$ cat config.mk
export PLATFORM = asap7
export DESIGN_NAME = quarter_wave_dds_flat
export DESIGN_NICKNAME = d
export VERILOG_FILES = /design/src/rtl/quarter_wave_dds_pkg.sv /design/src/rtl/quarter_wave_dds_if.sv /design/src/rtl/quarter_wave_dds_phase_accumulator.sv /design/src/rtl/quarter_wave_dds.sv /design/src/flat_wrapper.sv
export SDC_FILE = /design/constraint.sdc
export NUM_CORES = 1
export LEC_CHECK = 0
export ABC_CLOCK_PERIOD_IN_PS = 265
export BUFFER_PORTS_ARGS = -buffer_cell BUFx4_ASAP7_75t_R
export CAP_MARGIN = 20
export CORE_MARGIN = 1
export CORE_UTILIZATION = 52
export CORNER = BC
export CTS_CLUSTER_DIAMETER = 30
export DETAILED_ROUTE_END_ITERATION = 16
export MAX_ROUTING_LAYER = M5
export PLACE_DENSITY = 0.71
export RECOVER_POWER = 50
export REMOVE_ABC_BUFFERS = 1
export SLEW_MARGIN = 20
export SYNTH_ARGS = -nofsm -noshare
export SYNTH_HDL_FRONTEND = slang
export SYNTH_SLANG_ARGS = --single-unit
$ cat constraint.sdc
# times in ps, capacitances in fF
create_clock -name clk -period 265 [get_ports clk]
set_input_delay 0 -clock clk [delete_from_list [all_inputs] [get_ports clk]]
set_output_delay 0 -clock clk [all_outputs]
set_load 1 [all_outputs]
$ cat src/rtl/quarter_wave_dds_pkg.sv
// Shared definitions for the quarter-wave DDS: waveform select codes and
// quadrant numbering of the phase accumulator's top two bits.
package quarter_wave_dds_pkg;

    typedef enum logic [1:0] {
        MODE_SINE   = 2'd0,
        MODE_SQUARE = 2'd1,
        MODE_TRI    = 2'd2,
        MODE_SAW    = 2'd3
    } mode_e;

    localparam logic [1:0] Q1 = 2'd0;
    localparam logic [1:0] Q2 = 2'd1;
    localparam logic [1:0] Q3 = 2'd2;
    localparam logic [1:0] Q4 = 2'd3;

endpackage

$ cat src/rtl/quarter_wave_dds_if.sv
// Control, ROM and sample-output bundle of the DDS. The slave side is the
// generator; the master side is the register block, ROM and DAC stage.
interface quarter_wave_dds_if #(
    parameter int PHASE_W = 16,
    parameter int ADDR_W  = 6,
    parameter int DATA_W  = 8
);
    logic               en;
    logic [PHASE_W-1:0] ftw;
    logic               ftw_load;
    logic               phase_clr;
    logic [1:0]         mode;
    logic [ADDR_W-1:0]  lut_addr;
    logic [DATA_W-1:0]  lut_data;
    logic [DATA_W:0]    sample;
    logic               sample_valid;
    logic [1:0]         quadrant;

    modport master (
        output en, ftw, ftw_load, phase_clr, mode, lut_data,
        input  lut_addr, sample, sample_valid, quadrant
    );

    modport slave (
        input  en, ftw, ftw_load, phase_clr, mode, lut_data,
        output lut_addr, sample, sample_valid, quadrant
    );
endinterface

$ cat src/rtl/quarter_wave_dds_phase_accumulator.sv
// Phase accumulator with a latched tuning word; the load takes effect on the
// add one edge later, so a simultaneous load and advance uses the old word.
module phase_accumulator #(
    parameter int PHASE_W = 16
) (
    input  logic               clk,
    input  logic               rst_n,
    input  logic               en,
    input  logic               phase_clr,
    input  logic               ftw_load,
    input  logic [PHASE_W-1:0] ftw,
    output logic [PHASE_W-1:0] acc
);

    logic [PHASE_W-1:0] ftw_q;

    always_ff @(posedge clk or negedge rst_n) begin
        if (!rst_n) begin
            acc   <= '0;
            ftw_q <= '0;
        end else begin
            if (phase_clr) begin
                acc <= '0;
            end else if (en) begin
                acc <= acc + ftw_q;
            end
            if (ftw_load) begin
                ftw_q <= ftw;
            end
        end
    end

endmodule

$ cat src/rtl/quarter_wave_dds.sv
// Quarter-wave DDS: accumulator, address fold, external ROM read and
// sign/shape restoration, three registered stages from phase to sample.
module quarter_wave_dds
    import quarter_wave_dds_pkg::*;
#(
    parameter int PHASE_W = 16,
    parameter int ADDR_W  = 6,
    parameter int DATA_W  = 8
) (
    input logic              clk,
    input logic              rst_n,
    quarter_wave_dds_if.slave bus
);

    // PHASE_W must cover ADDR_W+2 (fold) and DATA_W+1 (sawtooth) bits.
    localparam logic [DATA_W:0] FULL_SCALE = {1'b0, {DATA_W{1'b1}}};

    logic [PHASE_W-1:0] acc;

    phase_accumulator #(.PHASE_W(PHASE_W)) u_acc (
        .clk       (clk),
        .rst_n     (rst_n),
        .en        (bus.en),
        .phase_clr (bus.phase_clr),
        .ftw_load  (bus.ftw_load),
        .ftw       (bus.ftw),
        .acc       (acc)
    );

    logic [1:0]        acc_q;
    logic [ADDR_W-1:0] acc_idx;
    assign acc_q   = acc[PHASE_W-1 -: 2];
    assign acc_idx = acc[PHASE_W-3 -: ADDR_W];

    logic [ADDR_W-1:0] lut_addr_r;
    logic [1:0]        s1_q;
    mode_e             s1_mode;
    logic [DATA_W:0]   s1_saw;
    logic              s1_valid;

    // Stage 1: odd quadrants run the table backwards, so fold the index there.
    always_ff @(posedge clk or negedge rst_n) begin
        if (!rst_n) begin
            lut_addr_r <= '0;
            s1_q       <= '0;
            s1_mode    <= MODE_SINE;
            s1_saw     <= '0;
            s1_valid   <= 1'b0;
        end else begin
            lut_addr_r <= acc_q[0] ? ~acc_idx : acc_idx;
            s1_q       <= acc_q;
            s1_mode    <= mode_e'(bus.mode);
            s1_saw     <= acc[PHASE_W-1 -: DATA_W+1];
            s1_valid   <= bus.en;
        end
    end

    logic [ADDR_W-1:0] s2_addr;
    logic [1:0]        s2_q;
    mode_e             s2_mode;
    logic [DATA_W:0]   s2_saw;
    logic              s2_valid;

    // Stage 2: wait out the ROM's read cycle with the sample's side info.
    always_ff @(posedge clk or negedge rst_n) begin
        if (!rst_n) begin
            s2_addr  <= '0;
            s2_q     <= '0;
            s2_mode  <= MODE_SINE;
            s2_saw   <= '0;
            s2_valid <= 1'b0;
        end else begin
            s2_addr  <= lut_addr_r;
            s2_q     <= s1_q;
            s2_mode  <= s1_mode;
            s2_saw   <= s1_saw;
            s2_valid <= s1_valid;
        end
    end

    logic [ADDR_W+DATA_W-1:0] tri_pad;
    logic [DATA_W:0]          tri_ext;
    logic [DATA_W:0]          sine_ext;
    logic                     negative;
    logic [DATA_W:0]          next_sample;

    assign tri_pad  = {s2_addr, {DATA_W{1'b0}}};
    assign tri_ext  = {1'b0, tri_pad[ADDR_W+DATA_W-1 -: DATA_W]};
    assign sine_ext = {1'b0, bus.lut_data};
    assign negative = (s2_q == Q3) || (s2_q == Q4);

    // Stage 3 shaping: the lower half-period is the upper half negated.
    always_comb begin
        next_sample = '0;
        unique case (s2_mode)
            MODE_SINE:   next_sample = negative ? -sine_ext   : sine_ext;
            MODE_SQUARE: next_sample = negative ? -FULL_SCALE : FULL_SCALE;
            MODE_TRI:    next_sample = negative ? -tri_ext    : tri_ext;
            MODE_SAW:    next_sample = {~s2_saw[DATA_W], s2_saw[DATA_W-1:0]};
            default:     next_sample = '0;
        endcase
    end

    logic [DATA_W:0] sample_r;
    logic [1:0]      quadrant_r;
    logic            valid_r;

    always_ff @(posedge clk or negedge rst_n) begin
        if (!rst_n) begin
            sample_r   <= '0;
            quadrant_r <= '0;
            valid_r    <= 1'b0;
        end else begin
            sample_r   <= next_sample;
            quadrant_r <= s2_q;
            valid_r    <= s2_valid;
        end
    end

    assign bus.lut_addr     = lut_addr_r;
    assign bus.sample       = sample_r;
    assign bus.quadrant     = quadrant_r;
    assign bus.sample_valid = valid_r;

endmodule

$ cat src/flat_wrapper.sv
// flat-port wrapper written by rule: the top's interface ports become plain ports
module quarter_wave_dds_flat import quarter_wave_dds_pkg::*;
#(
    parameter int PHASE_W = 16,
    parameter int ADDR_W  = 6,
    parameter int DATA_W  = 8
)
  (clk, rst_n, bus_en, bus_ftw, bus_ftw_load, bus_phase_clr, bus_mode, bus_lut_data, bus_lut_addr, bus_sample, bus_sample_valid, bus_quadrant);
  quarter_wave_dds_if #(.PHASE_W(PHASE_W), .ADDR_W(ADDR_W), .DATA_W(DATA_W)) bus_i ();
  input logic clk;
  input logic rst_n;
  input wire logic [$bits(bus_i.en)-1:0] bus_en;
  input wire logic [$bits(bus_i.ftw)-1:0] bus_ftw;
  input wire logic [$bits(bus_i.ftw_load)-1:0] bus_ftw_load;
  input wire logic [$bits(bus_i.phase_clr)-1:0] bus_phase_clr;
  input wire logic [$bits(bus_i.mode)-1:0] bus_mode;
  input wire logic [$bits(bus_i.lut_data)-1:0] bus_lut_data;
  output wire logic [$bits(bus_i.lut_addr)-1:0] bus_lut_addr;
  output wire logic [$bits(bus_i.sample)-1:0] bus_sample;
  output wire logic [$bits(bus_i.sample_valid)-1:0] bus_sample_valid;
  output wire logic [$bits(bus_i.quadrant)-1:0] bus_quadrant;
  assign bus_i.en = bus_en;
  assign bus_i.ftw = bus_ftw;
  assign bus_i.ftw_load = bus_ftw_load;
  assign bus_i.phase_clr = bus_phase_clr;
  assign bus_i.mode = bus_mode;
  assign bus_i.lut_data = bus_lut_data;
  assign bus_lut_addr = bus_i.lut_addr;
  assign bus_sample = bus_i.sample;
  assign bus_sample_valid = bus_i.sample_valid;
  assign bus_quadrant = bus_i.quadrant;
  quarter_wave_dds #(.PHASE_W(PHASE_W), .ADDR_W(ADDR_W), .DATA_W(DATA_W)) u_core (.clk(clk), .rst_n(rst_n), .bus(bus_i));
endmodule
After elaboration in Yosys (flattened, before gate mapping)
Index checks and enable logic that the tools add are counted.
{"block": "totals", "reg_bits": 84, "in_bits": 31, "output_inout_bits": 18}
{"block": "classes", "n_addsub": 3, "eq_ne": 5, "mux": 7, "bitwise": 2, "n_reduce_logical": 3}
{"op": "$pmux W9 S4", "count": 1}
{"op": "$mux W16", "count": 2}
{"op": "$mux W9", "count": 3}
{"op": "$neg A8 Y9", "count": 2}
{"op": "$add A16 B16 Y16", "count": 1}
{"op": "$eq A2 B2 Y1 const B", "count": 4}
{"op": "$mux W6", "count": 1}
{"op": "$not A6 Y6", "count": 1}
{"op": "$eq A2 B1 Y1 const B", "count": 1}
{"op": "$logic_not A2 Y1", "count": 1}
{"op": "$reduce_bool A2 Y1", "count": 1}
{"op": "$logic_or A1 B1 Y1", "count": 1}
{"op": "$not A1 Y1", "count": 1}

Longest topological paths before layout
Gate-level depths: netlist of the first run.
{"block": "logic_depth", "word_depth": 4, "ltp_mapped": 9, "mapped_depth_nobuf": 9}

Cells and area by module
A second synthesis of the first run with hierarchy kept.
{"block": "hier_totals", "hier_cells": 405, "hier_area_um2": 62.519}
{"module": "phase_accumulator", "instances": 1, "cells_per_inst": 248, "area_each_um2": 34.380, "seq_area_each_um2": 12.131}
{"module": "quarter_wave_dds", "instances": 1, "cells_per_inst": 157, "area_each_um2": 28.139, "seq_area_each_um2": 18.196}

Worst setup path after synthesis of the first run
OpenSTA, ideal clock, no wires.
{"block": "synth_path", "path_type": "register to register", "startpoint": "register u_core.u_acc.ftw_q[0]", "endpoint": "register u_core.u_acc.acc[14]", "setup_ps": 6.0, "arrival_time_ps": 243.7, "required_ps": 259.0, "slack_ps": 15.3, "path_stages_with_launch": 10, "period_less_slack_ps": 249.7, "path_cell_list": "DFFASRHQNx1 OR2x2 FAx1 INVx1 MAJx2 OA31x2 OR3x1 AO21x2 AND5x1 OR4x1"}
{"block": "synth_via", "elab_chain_cells": 3}
{"item": "from (decl)", "line_no": "quarter_wave_dds_phase_accumulator.sv:15", "source": "logic [PHASE_W-1:0] ftw_q;"}
{"item": "from (signal assigned)", "line_no": "quarter_wave_dds_phase_accumulator.sv:28", "source": "ftw_q <= ftw;"}
{"item": "$add A16 B16 Y16", "line_no": "quarter_wave_dds_phase_accumulator.sv:25", "source": "acc <= acc + ftw_q;"}
{"item": "$mux W16", "line_no": "quarter_wave_dds_phase_accumulator.sv:24", "source": "end else if (en) begin"}
{"item": "$mux W16", "line_no": "quarter_wave_dds_phase_accumulator.sv:22", "source": "if (phase_clr) begin"}
{"item": "to (signal assigned)", "line_no": "quarter_wave_dds_phase_accumulator.sv:25"}
{"item": "to (decl)", "line_no": "quarter_wave_dds_phase_accumulator.sv:12", "source": "output logic [PHASE_W-1:0] acc"}
No other way between the ends. The select of a mux whose other input is x is not followed.
A chain may end at the register's enable or synchronous reset.

Worst setup path in the final report of the first run
{"block": "layout_path", "startpoint": "register u_core.u_acc.ftw_q[0]", "endpoint": "register u_core.u_acc.acc[12]"}
The elaborated chain is that of the path after synthesis.

==> results of run 1 <==
report_power, final:
part | internal, mW | total (mW) | switching, mW
Clock | 0.118 | 0.279 | 0.161
Combinational | 0.276 | 0.478 | 0.202
Sequential | 0.457 | 0.521 | 0.0636
Total | 0.851 | 1.28 | 0.427
registers in the layout, indices dropped and copies added (netlist names), 6 cells and up:
register	count
u_core.u_acc.acc	16
u_core.u_acc.ftw_q	16
u_core.bus.sample	9
u_core.s1_saw	7
u_core.s2_saw	7
u_core.bus.lut_addr	6
u_core.s2_addr	6
worst reg2reg max path, delay by kind of cell (launching register included):
family | cells | stage delay, ps
compound gates | 2 | 46
fa+ha+maj | 2 | 45
buf+inv | 1 | 12
flops | 1 | 45
simple gates | 4 | 96
metal layers:
layer / up-vias / GRT usage (%) / part of all wire, %
M1: 1697 / - / -
M2: 2288 / 15.6 / 33
M3: 154 / 20.4 / 58
M4: 32 / 1.68 / 6.3
M5: 0 / 3.11 / 3.0
M6: 0 / - / 0
M7: - / - / 0
placed cells by master (no fill, tap or decap), drive strengths merged, types with 2 or more instances in the layout:
master       n
AO211        2
OAI21       11
OA21        19
OA211        4
XNOR2       14
BUF        149
XOR2        25
TIEHI       80
AND2        15
INV         63
DFFASRHQN   80
OR4          4
MAJ         14
AND5         6
AND4         2
AO21        25
AOI21       11
AO221        6
NAND2       25
AOI211       2
NOR2        19
AND3        12
OR2         10
AO32         2
AO31         2
OR3         19
metrics by stage:
step,util [%],hold WS [ps],setup slack (ps),std cells,power (mW)
finish,68.1,2.61,16.7,707,1.28
global route,68.1,0.590,7.61,707,1.32
CTS,68.1,0.0416,17.5,707,1.28
detailed placement,61.9,6.29,20.9,612,0.982
global placement,61.9,6.24,23.4,612,0.974
floorplan,-,-16.9,15.3,474,0.859
worst max path at each step:
stage	endpoint	start	cells past startpoint
finish	u_core.u_acc.acc[12]	u_core.u_acc.ftw_q[0]	9
global route	u_core.u_acc.acc[14]	u_core.u_acc.ftw_q[0]	9
detailed placement	u_core.u_acc.acc[14]	u_core.u_acc.acc[1]	8
CTS	u_core.u_acc.acc[14]	u_core.u_acc.ftw_q[0]	9
floorplan	u_core.u_acc.acc[12]	u_core.u_acc.ftw_q[0]	9
global placement	u_core.u_acc.acc[14]	u_core.u_acc.acc[1]	8
logic make-up (layout without fill, tap and decap cells):
group	Yosys count	count (layout)	synth area share, %
AND/OR/NAND/NOR	114	114	16.3
flip-flops	80	80	48.0
adder cells (fa/ha/maj)	15	15	3.23
XOR/XNOR	39	39	9.89
AO/OA/AOI/OAI	87	87	16.0
other	1	80	0.0692
buffers and inverters	79	212	6.50
repair_timing:
| item | CTS | global route |
|---|---|---|
| hold buffers | 79 | 0 |
| endpoints found under the setup margin | 0 | 0 |
| endpoints found under the hold margin | 116 | 0 |
layout make-up:
type	instances	area (um^2)
fillers	616	37.8
well taps	80	2.33
flip-flops and latches	80	30.3
clock inverters	4	0.350
repair buffers	137	11.5
multi-input cells	255	28.8
clock buffers	12	1.24
tie cells	80	3.50
inverters	59	2.58
==> impl_metrics.tcl, run 1 <==
set metrics [dict create \
    viasPerCell 5.90 \
    yosysTopAreaCellShare_pct 48.0 \
    power_density_nw_per_um2 15900 \
    postCtsSetupBuffers 0 \
    design_area_um2 80.6 \
    end_kind "register" \
    slew-limit-headroom_pct 37.3 \
    period_share_pct 93.7 \
    wl_m3_um 624 \
    fin_setup_tns_ps 0 \
    htreeDepth 3 \
    root_buffer "BUFx4" \
    yosys.area.top_type "DFFASRHQNx1" \
    wirelength_um 1080 \
    synth_area_um2 63.2 \
    drive_gt1_share_pct 41.9 \
    r2r_setup_slack_ps 17 \
    hold_viol 0 \
    ioPinCount 49 \
    synthCells 415 \
    r2r_cells 9 \
    critical_path_buf_inv_count 1 \
    grt_pass1_wl_um 1840 \
    finalSetupViolations 0 \
    clkTransAtPathRegs_ps 19 \
    grt_max_degree 63 \
    worstReg2RegStart "u_core.u_acc.ftw_q[0]" \
    async_flop_share_pct 100 \
    ant_nets 0 \
    cts_tree "done" \
    synth-main-ff-cell "DFFASRHQNx1" \
    worstSkewPairLatency_ps 48 \
    worstHoldStart "bus_lut_data[7]" \
    cp.arrival_ps 291 \
    syn_avg_cell_area_um2 0.152 \
    slowest_delay_ps 45 \
    synth.ff_latch_count 80 \
    ys_types 34 \
    die_w_um 13.0 \
    peakVddDrop_mv 7.55 \
    hold_depth 4 \
    cts_resized 0 \
    nets 654 \
    tightest_slew_ps 201 \
    cts.sinks 80 \
    synth_area_leaders "DFFASRHQNx1 48%, XOR2x2 6.3%, INVx1 4.1%, XNOR2x2 3.6%, NAND2x1 3.5%" \
    slew_violations 0 \
    slowest_stage "DFFASRHQNx1" \
    cap_violations 0 \
    worstPathCellList "OR2x2 -> FAx1 -> INVx1 -> MAJx2 -> OA31x2 -> OR3x1 -> AO21x2 -> AND5x1 -> OR4x1" \
    cp-start-kind "register" \
    synth_common_cells "80 x DFFASRHQNx1, 59 x INVx1, 25 x NAND2x1, 25 x XOR2x2, 23 x AO21x1" \
    finalClockSkew_ps 3.40 \
    grt_setup_unrepaired "false" \
    min_to "u_core.bus.sample[8]" \
    yosys_warnings 1 \
    cellLeakagePower_nw 40.4 \
    vias 4171 \
    area_growth_syn_to_layout_pct 27.4 \
    die_h_um 13.0 \
    fin_crit_ps 248 \
    yosysMostFrequentCell "DFFASRHQNx1" \
    wl_m4_um 68 \
    drc 0 \
    die-area_um2 170 \
    place_hpwl_um 764 \
    grt_util_all_layers_pct 11.1 \
    cts-buffers-inserted 9 \
    m2_length_um 356 \
    yosysSeqAreaShare_pct 48.0 \
    cts.path.max_buffers 2 \
    core_area_um2 118 \
    hp-class "in -> reg" \
    status "finished, final reports clean" \
    drt_pass1_iterations 4 \
    critPathTopFamily "simple AND/OR/NAND/NOR gates" \
    path_class "reg -> reg" \
    routedWlPerCell_um 1.53 \
    row_count 40 \
    first_iter_violations 79 \
    rr_endpoint "u_core.u_acc.acc[12]" \
    initial_core_util_pct 53.4 \
    antennaDiodeCount 0 \
    fmax_mhz 4030 \
    grt_overflow 0 \
    place_congestion 0.516 \
    crit_fanout 5 \
    grt_pass1_vias 4276 \
    place_area_um2 73.3 \
    required_ps 307 \
    io_buffer_count 48 \
]
Power figures use the tool's default switching activity.
==> inputs of run 2 (changes only) <==
==> constraint.sdc (replaced) <==
# times in ps, capacitances in fF
create_clock -name clk -period 265 [get_ports clk]
set_input_delay 53 -clock clk [delete_from_list [all_inputs] [get_ports clk]]
set_output_delay 53 -clock clk [all_outputs]
set_load 1 [all_outputs]
==> run 2 against run 1 <==
  * Die area is the same
  * Combinational power shrank 6.5%
  * Clock skew shrank 0.57 ps
  * Critical path depth is the same
  * Hold slack gained 6.0 ps
  * Routed wire length shrank 6.6%
  * Maximum frequency grew 0.11%
  * Total power shrank 0.99%
  * Clock-buffer cell count shrank 1
==> impl_metrics.tcl, run 2 (synthesis gave the netlist of run 1 again) <==
set metrics [dict create \
    status "finished, final reports clean" \
    slew-limit-headroom_pct 15.9 \
    root_buffer "BUFx4" \
    cts.hold.buffers_added 0 \
    power_frac_comb_pct 35.3 \
    cts_resized 0 \
    cp-start-kind "register" \
    peakVddDrop_mv 8.02 \
    final_cell_mix "80 x DFFASRHQNx1, 80 x TIEHIx1, 59 x INVx1, 55 x BUFx4" \
    place_inst 613 \
    grt_pass1_wl_um 1700 \
    worstHoldStart "bus_mode[1]" \
    power_density_nw_per_um2 16900 \
    finalSetupViolations 0 \
    p_switching_uw 420 \
    pwr-share-clk_pct 23.3 \
    path_class "reg -> reg" \
    required_ps 308 \
    min_to "u_core.s1_mode[1]" \
    die_w_um 13.0 \
    cp.arrival_ps 291 \
    crit_fanout 5 \
    htreeDepth 3 \
    routedWlPerCell_um 1.61 \
    core_area_um2 118 \
    fin_setup_tns_ps 0 \
    row_count 40 \
    postCtsSetupBuffers 0 \
    worstReg2RegStart "u_core.u_acc.ftw_q[0]" \
    cellLeakagePower_nw 37.1 \
    antennaDiodeCount 0 \
    r2r_setup_slack_ps 17 \
    tightest_slew_ps 269 \
    drt_pass1_iterations 3 \
    hold_depth 1 \
    startpoint "u_core.u_acc.ftw_q[0]" \
    grt_pass1_vias 3903 \
    io_buffer_count 48 \
    grt_util_all_layers_pct 10.2 \
    slew_violations 0 \
    viasPerCell 6.27 \
    drive_gt1_share_pct 33.6 \
    place_congestion 0.519 \
    wirelength_um 1010 \
    rr_endpoint "u_core.u_acc.acc[14]" \
    r2r_cells 9 \
    fin_crit_ps 248 \
    switching_share_pct 33.2 \
    nFillCells 624 \
    area_growth_syn_to_layout_pct 18.5 \
    end_kind "register" \
    ioPinCount 49 \
    die_h_um 13.0 \
    hold_viol 0 \
    initial_core_util_pct 53.4 \
    place_hpwl_um 757 \
    internal-power_uw 845 \
    cts.sinks 80 \
    grt_setup_unrepaired "false" \
    hp-class "in -> reg" \
    grt_overflow 0 \
    cap_violations 0 \
    nets 576 \
    vias 3935 \
    fin_cells 628 \
    seqPwrFrac_pct 41.4 \
    fmax_mhz 4030 \
    die-area_um2 170 \
    drc 0 \
    grt_max_degree 81 \
    cts.path.max_buffers 2 \
    finalClockSkew_ps 2.83 \
    worstSkewPairLatency_ps 47 \
    clkTransAtPathRegs_ps 20 \
    period_share_pct 93.6 \
    cts_tree "done" \
    ant_nets 0 \
    cts-buffers-inserted 9 \
    first_iter_violations 93 \
]
run 2: power groups by stage:
stage                     Combinational, mW  Sequential (mW)  Clock (mW)
after global placement                0.442            0.532           0
after detailed placement              0.447            0.534           0
final                                 0.447            0.524       0.295
after global routing                  0.466            0.529       0.311
after CTS                             0.448            0.524       0.299
after floorplan                       0.323            0.537           0
run 2: cell type report:
type / instances / area [um^2] / share of cell area (%)
Inverter: 59 / 2.58 / 3.44
Tie cell: 80 / 3.50 / 4.67
Tap cell: 80 / 2.33 / 3.11
Clock inverter: 4 / 0.335 / 0.447
Sequential cell: 80 / 30.3 / 40.5
Clock buffer: 11 / 1.33 / 1.77
Multi-Input combinational cell: 255 / 28.8 / 38.4
Timing Repair Buffer: 59 / 5.80 / 7.74
run 2: per-layer routing:
metal  vias up  global-route usage, %  wire length (um)
M6           0                      -                 0
M1        1540                      -                 -
M2        2188                   15.4               342
M5           0                   2.79                29
M4          29                   1.68                68
M3         178                   17.9               572
M7           -                      -                 0
run 2: how the worst max path moves through the flow:
stage	to	slack (ps)	cells past startpoint
after global placement	u_core.u_acc.acc[14]	23	8
after global routing	u_core.u_acc.acc[14]	12	9
final	u_core.u_acc.acc[14]	17	9
after detailed placement	u_core.u_acc.acc[14]	20	8
after CTS	u_core.u_acc.acc[14]	18	9
after floorplan	u_core.u_acc.acc[12]	15	9
run 2: stage by stage:
step	hold slack (ps)	util, %	power, mW	setup WS (ps)	instance area (um^2)
after global placement	30.9	62.0	0.974	23.5	73.4
after detailed placement	31.1	62.0	0.981	20.5	73.4
after CTS	6.72	63.4	1.27	18.3	75.0
final	8.62	63.3	1.27	16.9	75.0
after global routing	4.86	63.3	1.31	11.5	75.0
after floorplan	30.8	-	0.859	15.3	65.2
run 2: critical path: stages, from the launching register on:
cell and delay, ps:
DFFASRHQNx1 45, OR2x2 21, FAx1 21, INVx1 11, MAJx2 24, OA31x2 20
OR3x1 31, AO21x2 25, AND5x1 19, OR4x1 24
==> inputs of run 3 (changes only) <==
- SYNTH_HIERARCHICAL: not set -> 1
- SYNTH_MINIMUM_KEEP_SIZE: not set -> 0
==> run 3 against run 2 <==
  * Synthesized area down 1.6%
  * Total power is 7.0% lower
  * Combinational power fell by 11%
  * Critical path depth is 1 higher
  * Clock skew grew 0.84 ps
  * Maximum frequency shrank 5.1%
  * First-iteration DRC count decreased by 2.2%
  * Setup slack worse by 13 ps
  * Utilization down 0.48 points
  * Die area decreased by 1.4%
  * Sequential share of layout area rose by 0.51 points
  * Design area shrank 1.2%
  * Critical path type unchanged
  * Highest routed layer unchanged
==> impl_metrics.tcl, run 3 <==
set metrics [dict create \
    status "finished, final reports clean" \
    nFillCells 664 \
    rr_endpoint "u_core/u_acc/acc[14]" \
    cts-buffers-inserted 9 \
    wirelength_um 988 \
    path_class "reg -> reg" \
    place_congestion 0.532 \
    grt_util_all_layers_pct 10.0 \
    grt_setup_unrepaired "true" \
    grt_overflow 0 \
    synthCells 398 \
    fin_crit_ps 261 \
    core_area_um2 118 \
    r2r_cells 10 \
    slew_violations 0 \
    worstSkewPairLatency_ps 48 \
    cts.path.max_buffers 2 \
    slew-limit-headroom_pct 14.7 \
    grt_pass1_vias 3676 \
    finalClockSkew_ps 3.67 \
    cp.arrival_ps 295 \
    r2r_setup_slack_ps 4 \
    tightest_slew_ps 273 \
    drive_gt1_share_pct 35.3 \
    worstReg2RegStart "u_core/u_acc/ftw_q[0]" \
    nets 563 \
    ant_nets 0 \
    place_area_um2 72.0 \
    die_h_um 12.9 \
    grt_max_degree 81 \
    fmax_mhz 3820 \
    final_core_util_pct 62.8 \
    hold_viol 0 \
    routedWlPerCell_um 1.60 \
    row_count 40 \
    place_inst 597 \
    crit_fanout 4 \
    finalSetupViolations 0 \
    m2_length_um 360 \
    hp-class "in -> reg" \
    hold_depth 1 \
    slowest_delay_ps 45 \
    htreeDepth 3 \
    die_w_um 12.9 \
    end_kind "register" \
    die-area_um2 167 \
    vias 3805 \
    ioPinCount 49 \
    cp-start-kind "register" \
    first_iter_violations 91 \
    min_to "u_core/s1_mode[1]" \
    power_mw 1.18 \
    required_ps 299 \
    cts_tree "done" \
    wl_m3_um 538 \
    yosys_warnings 34 \
    antennaDiodeCount 0 \
    fin_cells 616 \
    syn_avg_cell_area_um2 0.156 \
    final_cell_mix "80 x DFFASRHQNx1, 80 x TIEHIx1, 56 x BUFx4, 51 x INVx1, 27 x AO21x1" \
    cellLeakagePower_nw 36.8 \
    worstHoldStart "bus_mode[1]" \
    power_density_nw_per_um2 15900 \
    drt_pass1_iterations 3 \
    design_area_um2 74.0 \
    critPathTopFamily "compound AO/OA/AOI/OAI gates" \
    critical_path_buf_inv_count 1 \
    area_growth_syn_to_layout_pct 19.0 \
    io_buffer_count 48 \
    place_hpwl_um 735 \
    drc 0 \
    grt_pass1_wl_um 1650 \
    slowest_stage "DFFASRHQNx1" \
    synth_area_um2 62.2 \
    cts_resized 0 \
    wl_m4_um 62 \
    viasPerCell 6.18 \
    cts.sinks 80 \
    peakVddDrop_mv 7.77 \
    initial_core_util_pct 52.8 \
    worstPathCellList "OR2x2 -> FAx1 -> INVx1 -> MAJx2 -> MAJx2 -> OA21x2 -> OA21x2 -> OA211x2 -> OR4x1 -> NAND2x1" \
    period_share_pct 98.7 \
    cap_violations 0 \
    root_buffer "BUFx4" \
    clkTransAtPathRegs_ps 20 \
]
run 3: where the power goes:
part / internal, mW / switching (mW) / leakage, nW
Sequential: 0.433 / 0.0658 / 8.88
Combinational: 0.232 / 0.166 / 26.8
Clock: 0.101 / 0.180 / 1.19
run 3: worst reg2reg max path: cells and delay by family, from the launching register on:
| kind | cells | stage delay [ps] |
|---|---|---|
| AOI/OAI and AO/OA | 3 | 67 |
| adders and majority gates | 3 | 66 |
| buffers and inverters | 1 | 13 |
| DFF | 1 | 45 |
| and+or+nand+nor | 3 | 58 |
run 3: per-layer routing:
metal | part of all wire, % | GRT usage (%)
M7 | 0 | -
M6 | 0 | -
M5 | 2.5 | 2.74
M4 | 6.3 | 2.13
M3 | 54 | 16.8
M2 | 36 | 15.7
run 3: area by class of cell:
| type | instances | area [um^2] | share of cell area, % |
|---|---|---|---|
| clock inverters | 7 | 0.875 | 1.18 |
| well taps | 80 | 2.33 | 3.15 |
| clock buffers | 9 | 0.919 | 1.24 |
| tie cells | 80 | 3.50 | 4.73 |
| inverters | 52 | 2.29 | 3.09 |
| multi-input cells | 247 | 27.8 | 37.5 |
| flip-flops and latches | 80 | 30.3 | 41.0 |
| repair buffers | 61 | 6.01 | 8.12 |
run 3: worst max-delay path by stage:
stage | from | end | cells past startpoint | slack (ps)
2_1_floorplan | u_core/u_acc/ftw_q[0] | u_core/u_acc/acc[14] | 10 | 4
3_3_place_gp | u_core/u_acc/ftw_q[1] | u_core/u_acc/acc[13] | 8 | 11
3_5_place_dp | u_core/u_acc/ftw_q[1] | u_core/u_acc/acc[13] | 8 | 8
4_1_cts | u_core/u_acc/ftw_q[1] | u_core/u_acc/acc[13] | 8 | 3
5_1_grt | u_core/u_acc/ftw_q[0] | u_core/u_acc/acc[14] | 10 | -1
6_report | u_core/u_acc/ftw_q[0] | u_core/u_acc/acc[14] | 10 | 4
run 3: stage by stage:
stage          setup WS [ps]  hold WS [ps]  TNS [ps]
2_1_floorplan           3.93          30.8         0
6_report                3.56          6.95         0
3_5_place_dp            7.58          31.3         0
3_3_place_gp            11.1          30.9         0
5_1_grt                -1.12          2.51     -1.12
4_1_cts                 2.79          5.22         0
run 3: timing repair:
| item | CTS | global route |
|---|---|---|
| setup buffers | 0 | 3 |
| hold buffers | 0 | 0 |
| endpoints found under the setup margin | 0 | 2 |
| hold endpoints to repair | 0 | 0 |
